### src/rtl/brick_hit_detect.sv
// brick_hit_detect: 8x4 brick grid, two-probe hit test with health tracking; optional BRICK_ROW_HEALTH_EN loads per-row health
module brick_hit_detect #(
  parameter logic [9:0] GRID_X0 = 10'd16,
  parameter logic [9:0] GRID_Y0 = 10'd16
) (
  input  logic       clk,
  input  logic       reset,
  input  logic       start,
  input  logic [9:0] probe_x1,
  input  logic [9:0] probe_y1,
  input  logic [9:0] probe_x2,
  input  logic [9:0] probe_y2,
  output logic [9:0] col_x1,
  output logic [9:0] col_y1,
  output logic [9:0] col_x2,
  output logic [9:0] col_y2,
  output logic [1:0] col_health1,
  output logic [1:0] col_health2,
  output logic       collided_1,
  output logic       collided_2,
  output logic       done,
  output logic       busy,
  output logic [5:0] bricks_left
);
  typedef enum logic [2:0] {INIT, IDLE, CHECK1, UPDATE1, CHECK2, UPDATE2, DONE} state_t;
  state_t state;
  logic [4:0] cnt;
  logic [1:0] health [32];
  logic [9:0] px1, py1, px2, py2;
  logic [9:0] dx1, dy1, dx2, dy2;
  logic in1, in2, hit1, hit2;
  logic [4:0] idx1, idx2;
  logic [1:0] h1, h2, init_h;
`ifdef BRICK_ROW_HEALTH_EN
  assign init_h = (cnt[4:3] == 2'd3) ? 2'd1 : (cnt[4:3] == 2'd2) ? 2'd2 : 2'd3;
`else
  assign init_h = 2'd1;
`endif
  // x >= origin guarantees the subtraction does not wrap, so the upper bound is a plain compare
  assign dx1 = px1 - GRID_X0;
  assign dy1 = py1 - GRID_Y0;
  assign dx2 = px2 - GRID_X0;
  assign dy2 = py2 - GRID_Y0;
  assign in1 = px1 >= GRID_X0 && dx1 < 10'd128 && py1 >= GRID_Y0 && dy1 < 10'd32;
  assign in2 = px2 >= GRID_X0 && dx2 < 10'd128 && py2 >= GRID_Y0 && dy2 < 10'd32;
  assign idx1 = {dy1[4:3], dx1[6:4]};
  assign idx2 = {dy2[4:3], dx2[6:4]};
  assign h1 = health[idx1];
  assign h2 = health[idx2];
  assign busy = state != IDLE;
  always_ff @(posedge clk) begin
    if (reset) begin
      state       <= INIT;
      cnt         <= 5'd0;
      hit1        <= 1'b0;
      hit2        <= 1'b0;
      collided_1  <= 1'b0;
      collided_2  <= 1'b0;
      col_x1      <= 10'd0;
      col_y1      <= 10'd0;
      col_x2      <= 10'd0;
      col_y2      <= 10'd0;
      col_health1 <= 2'd0;
      col_health2 <= 2'd0;
      done        <= 1'b0;
      bricks_left <= 6'd32;
    end else begin
      done <= state == UPDATE2;
      case (state)
        INIT: begin
          health[cnt] <= init_h;
          cnt <= cnt + 5'd1;
          if (cnt == 5'd31) state <= IDLE;
        end
        IDLE: if (start) begin
          px1 <= probe_x1;
          py1 <= probe_y1;
          px2 <= probe_x2;
          py2 <= probe_y2;
          state <= CHECK1;
        end
        CHECK1: begin
          hit1 <= in1 && h1 != 2'd0;
          state <= UPDATE1;
        end
        UPDATE1: begin
          collided_1  <= hit1;
          col_x1      <= hit1 ? GRID_X0 + {3'd0, dx1[6:4], 4'd0} : 10'd0;
          col_y1      <= hit1 ? GRID_Y0 + {5'd0, dy1[4:3], 3'd0} : 10'd0;
          col_health1 <= hit1 ? h1 - 2'd1 : 2'd0;
          if (hit1) begin
            health[idx1] <= h1 - 2'd1;
            if (h1 == 2'd1 && bricks_left != 6'd0) bricks_left <= bricks_left - 6'd1;
          end
          state <= CHECK2;
        end
        CHECK2: begin
          // a brick already struck by probe 1 this round is not struck again
          hit2 <= in2 && h2 != 2'd0 && !(hit1 && idx1 == idx2);
          state <= UPDATE2;
        end
        UPDATE2: begin
          collided_2  <= hit2;
          col_x2      <= hit2 ? GRID_X0 + {3'd0, dx2[6:4], 4'd0} : 10'd0;
          col_y2      <= hit2 ? GRID_Y0 + {5'd0, dy2[4:3], 3'd0} : 10'd0;
          col_health2 <= hit2 ? h2 - 2'd1 : 2'd0;
          if (hit2) begin
            health[idx2] <= h2 - 2'd1;
            if (h2 == 2'd1 && bricks_left != 6'd0) bricks_left <= bricks_left - 6'd1;
          end
          state <= DONE;
        end
        DONE: state <= IDLE;
        default: state <= INIT;
      endcase
    end
  end
endmodule

### config.mk
export PLATFORM = asap7
export DESIGN_NAME = brick_hit_detect
export DESIGN_NICKNAME = d
export VERILOG_FILES = /design/src/rtl/brick_hit_detect.sv
export SDC_FILE = /design/constraint.sdc
export NUM_CORES = 1
export LEC_CHECK = 0
export ABC_AREA = 1
export BUFFER_PORTS_ARGS = -buffer_cell BUFx2_ASAP7_75t_R
export CAP_MARGIN = 30
export CORE_MARGIN = 1
export CORE_UTILIZATION = 45
export CORNER = TC
export CTS_CLUSTER_SIZE = 10
export DETAILED_ROUTE_END_ITERATION = 8
export PLACE_DENSITY = 0.68
export SYNTH_ARGS = -nofsm -noshare
export SYNTH_HDL_FRONTEND = slang
export SYNTH_SLANG_ARGS = --single-unit
### constraint.sdc
# times in ps, capacitances in fF
create_clock -name clk -period 420 [get_ports clk]
set_clock_uncertainty 20 [all_clocks]
set_input_delay 21 -clock clk [delete_from_list [all_inputs] [get_ports clk]]
set_output_delay 21 -clock clk [all_outputs]
set_load 10 [all_outputs]
-- Word level (Yosys, flattened, before mapping)
Memory sizes are Yosys's and may differ from the RTL's.
Index checks and enable logic that the tools add are counted.
Widths: inputs -> output; s select.
- bits in registers: 103
- bits in latches: 0
- bits in writable memories: 64
- ROM bits: 0
- output and inout port bits: 54
- logic and storage cells: 111
- memories: 1
- $add $sub $neg: 12
- multipliers: 0
- divide/modulo/power cells: 0
- magnitude comparators: 8
- eq/ne operators: 17
- shift operators: 0
- multiplexer cells: 31
- bitwise logic cells: 1
- reductions and logical operators: 23
- memory list (name ; depth ; bits a word ; read ports ; clocked after Yosys merged registers in ; wr ports ; line ; text):
    health ; 32 ; 2 ; 2 ; 0 ; 1 ; 28 ; logic [1:0] health [32];
- operator list (kind ; number):
    $ge 10x5->1 const B ; 4
    $sub 10x5->10 const B ; 4
    $mux 6 ; 6
    $pmux 3 s7 ; 1
    $lt 10x6->1 const B ; 2
    $lt 10x8->1 const B ; 2
    $add 5x7->8 const A ; 2
    $mux 8 ; 2
    $mux 1 ; 13
    $add 5x5->6 const A ; 2
    $logic_and 1x1->1 ; 12
    $pmux 6 s2 ; 1
    $mux 5 ; 2
    $ne 2x2->1 const B ; 5
    $eq 3x3->1 const B ; 3
    $mux 2 ; 4
    $eq 3x2->1 const B ; 2
    $mux 3 ; 2
    $reduce_bool 2->1 ; 3
    $reduce_bool 6->1 ; 1
    $sub 6x1->6 const B ; 1
    $add 5x1->5 const B ; 1
    $eq 5x5->1 ; 1
    $eq 5x5->1 const B ; 1
    12 further kinds ; 15

-- Longest topological paths before layout
- word-level depth: 7
- depth in mapped cells: 15
- gate-level depth less buffers: 13

-- Worst setup path after synthesis
OpenSTA, ideal clock, no wires.
- path type: register to register
- from: register state[1]
- to: memory health[30][1]
- arrival: 366.5 ps
- setup slack: 11.9 ps
- cell stages (with the launch flop): 15
- path buffers: 1
- period minus slack after synthesis: 408.1 ps
- cells stage by stage: DFFHQNx1 -> INVx3 -> NOR2x2 -> NAND2x2 -> NOR2x2 -> NAND2x2 -> BUFx6f -> OAI22x1 -> NOR2x2 -> NOR2x1 -> NAND2x1 -> INVx2 -> NAND2x1 -> NAND2x1 -> OAI21x1
- cells in the longest elaborated chain, start to end: 7
- elaborated cells on any way between the ends: 20
- those cells by class: eq/ne: 2; mux: 15; reduce/logical: 3
- RTL lines (what ; line ; text):
    from (decl) ; 26 ; state_t state;
    from (signal assigned) ; 53 ; state <= INIT;
    from (signal assigned) ; 73 ; if (cnt == 5'd31) state <= IDLE;
    from (signal assigned) ; 80 ; state <= CHECK1;
    $eq 3x2->1 ; 69 ; case (state)
    $mux 1 ; 69 ;
    $mux 1 ; 52 ; if (reset) begin
    $mux 1 (not written as such) ; 92 ; health[idx1] <= h1 - 2'd1;
    $reduce_or 2->1 (no line) ; -- ;
    $mux 2 (no line), or another cell as far along (2 in series) ; -- ;
    to (decl) ; 28 ;
Several ways; a longest one is shown, not always the timed one.

-- Worst setup path after layout
- from: register px1[4]
- to: memory health[12][1]
- cells in the longest elaborated chain, start to end: 5
- elaborated cells on any way between the ends: 7
- those cells by class: add/sub: 2; mux: 4; memory: 1
- RTL lines (what ; line ; text):
    from (decl) ; 29 ; logic [9:0] px1, py1, px2, py2;
    from (signal assigned) ; 76 ; px1 <= probe_x1;
    $sub 10x5->10 * ; 40 ; assign dx1 = px1 - GRID_X0;
    $mem_v2 32x2 ; -- ;
    $sub 2x1->2 ; 92 ;
    $mux 2 (no line) (2 in series) ; -- ;
Mark *: on every way between the ends. The rest lies on a longest branch, timed or not.

==> metrics.cfg <==
[power]
power_density_nw_per_um2 = 6440
p_sw_share_pct = 24.2
power_frac_comb_pct = 10.9
intPower_mw = 0.760
leakagePower_nw = 171
p_clk_share_pct = 50.0
switchingPower_mw = 0.243
power.total_mw = 1.00
pwr-share-seq_pct = 39.1
vdd_drop_max_mv = 3.64

[finish]
diodes = 0
final_util_pct = 56.5
layout_common_cells = 170 x BUFx2, 166 x NOR2x1, 124 x INVx1, 124 x DFFHQNx1
area_growth_pct = 22.9
stdcell_count = 1452
nets = 1360
drive_gt1_share_pct = 31.1
final_common_cell = BUFx2

[worst_setup_path]
cp-end-kind = register
worstPathArrival_ps = 464
crit_buf_inv = 1
path_max_fanout = 15
crit_chain = AOI21x1, NOR2x2, NAND3x1, AOI21x1, NAND2x2, AND2x4, NAND2x2, AOI21x1, NOR2x2, BUFx6f, AOI21x1
path_common_cell = AOI21x1
worstPathRequired_ps = 468
cp_top_family = simple AND/OR/NAND/NOR gates
crit_path_max_incr_delay_ps = 82
cp_slowest_cell = DFFHQNx2
worstSetupPathType = register to register
startpoint_type = register

[timing]
finalCritPeriodShare_pct = 98.9
max_slew.worst_pin.slew_ps = 138
hold_ws_ps = 4.53
finalHoldViolCount = 0
max_freq_mhz = 2410
setup-tns-final_ps = 0
period_minus_slack_ps = 415
slew_headroom_pct = 56.8
setup-violations-final = 0
rsz0062_at_grt = true
drv_slew = 0

[job]
max-cap-violations = 0

[logic_synthesis]
syn-mean-instance-area_sq_um = 0.120
synth-main-ff-cell = DFFHQNx1
yosys_warnings = 1
ys_ff_latch = 127
synthArstFlopShare_pct = 0
synth_cell_types = 36
yosysTopAreaCell = DFFHQNx1
synth_top_area_share_pct = 29.2
seq_area_frac_synth_pct = 29.2
netlist_top_cells_area = DFFHQNx1 29%, NOR2x1 12%, AOI21x1 11%
netlist_area_sq_um = 127
netlist_instances = 1061

[floorplan]
die_h_microns = 18.8
pin_count = 97
core_area_sq_um = 276
placementRows = 61
start_util_pct = 46.0
design.die.area_sq_um = 353
die_x_microns = 18.8

[cts]
cts_tree = done
clockBufferDepth = 2
clk_latency_ps = 85
cts_inserted_buffers = 17
htreeDepth = 4
root_buffer = BUFx4
clkTransAtPathRegs_ps = 16
clock-sinks = 127

[routing]
drc_errors = 0
drtPass1Iterations = 4
wl_per_cell_microns = 2.24
ant_nets = 0
via_per_inst = 6.93
first_iter_violations = 124
routed_wl_microns = 3250
vias = 10069

[placed_design]
hpwl_microns = 2360
place_inst = 1289
gp_routability_congestion = 0.607
port_buffers = 56

[global_route]
grt_max_degree = 53
grt_usage_pct = 11.3
grt_first_pass_wirelength_microns = 4870
grt_overflow = 0
first_global_vias = 9019

[min_path]
hold_class = primary input to register

[outcome]
status = finished, final reports clean

## Yosys cell counts, drive strengths merged, types with 3 or more instances
cell and number:
NOR2 177, XNOR2 10, AOI21 123, INV 140, BUF 72, AND3 18
NOR3 4, NAND3 23, AND5 3, OA21 20, AND2 14, XOR2 3
DFFHQN 127, AOI22 11, AO21 48, OAI22 8, AO32 13, OAI21 104
NAND2 136
## kinds of logic (layout without fill, tap and decap cells)
group                  count (synthesis)  count (layout)  share of synthesized area (%)
other                                  1              26                         0.0345
XOR/XNOR                              13              13                           1.64
flip-flops                           127             127                           29.2
AO/OA/AOI/OAI                        330             330                           29.5
AND/OR/NAND/NOR                      378             379                           28.9
buffers and inverters                212             455                           10.7
## what timing repair did
action,CTS,global route
gates cloned,0,1
endpoints found under the hold margin,59,2
gates resized for setup,0,20
hold buffers,112,2
pin swaps,1,22
setup endpoints to repair,25,70
setup buffers,2,14
## power groups by stage
stage          combinational [mW]  clock [mW]  sequential [mW]
4_1_cts                     0.107       0.504            0.393
2_1_floorplan              0.0855           0            0.402
6_report                    0.109       0.502            0.393
3_5_place_dp               0.0946           0            0.403
5_1_grt                     0.114       0.517            0.393
3_3_place_gp               0.0936           0            0.404
## metal layers
metal / wire (microns) / GRT usage, % / up-vias
M1: - / - / 3904
M2: 1230 / 26.9 / 5428
M3: 1600 / 23.2 / 638
M4: 322 / 2.39 / 99
M5: 89 / 2.36 / 0
M6: 0 / 0 / 0
M7: 0 / 0 / -
## path summary, 6_finish.rpt
path / start / slack [ps] / depth (start not counted) / end
worst max-delay path: px1[4]$_DFFE_PP_ / 5 / 11 / health[12][1]$_DFFE_PP_
worst min-delay path: probe_x2[4] / 5 / 6 / px2[4]$_DFFE_PP_
worst max register to register: px1[4]$_DFFE_PP_ / 5 / 11 / health[12][1]$_DFFE_PP_
worst min register to register: bricks_left[5]$_SDFFE_PP1P_ / 38 / 1 / bricks_left[5]$_SDFFE_PP1P_
## per-stage QoR
step                      setup slack [ps]  instance area (sq um)
after floorplan                       11.9                    128
after global routing                 -5.99                    156
after global placement               -1.51                    138
final                                 4.72                    156
after CTS                             1.04                    154
after detailed placement             -5.57                    138
## cell type report
cell class | instances | area (sq um)
Clock buffer | 28 | 6.60
Clock inverter | 4 | 0.598
Fill cell | 1404 | 120
Inverter | 140 | 6.43
Multi-Input combinational cell | 722 | 76.7
Sequential cell | 127 | 37.1
Tap cell | 122 | 3.56
Tie cell | 26 | 1.14
Timing Repair Buffer | 283 | 23.7
## flip-flops by register name, summed over array words and instances (netlist names), 2 cells and up
register,cells
py2,7
cnt,5
col_y2,3
col_x1,4
state,3
bricks_left,6
px2,6
px1,6
health,64
col_y1,3
col_health1,2
col_x2,4
py1,7
col_health2,2
## worst reg2reg max path: stages (launching register included)
cell and delay [ps]:
DFFHQNx2 82, AOI21x1 43, NOR2x2 44, NAND3x1 38, AOI21x1 19, NAND2x2 25, AND2x4 25, NAND2x2 9
AOI21x1 21, NOR2x2 20, BUFx6f 28, AOI21x1 27
Note: power is estimated with default switching activity, not from simulation.
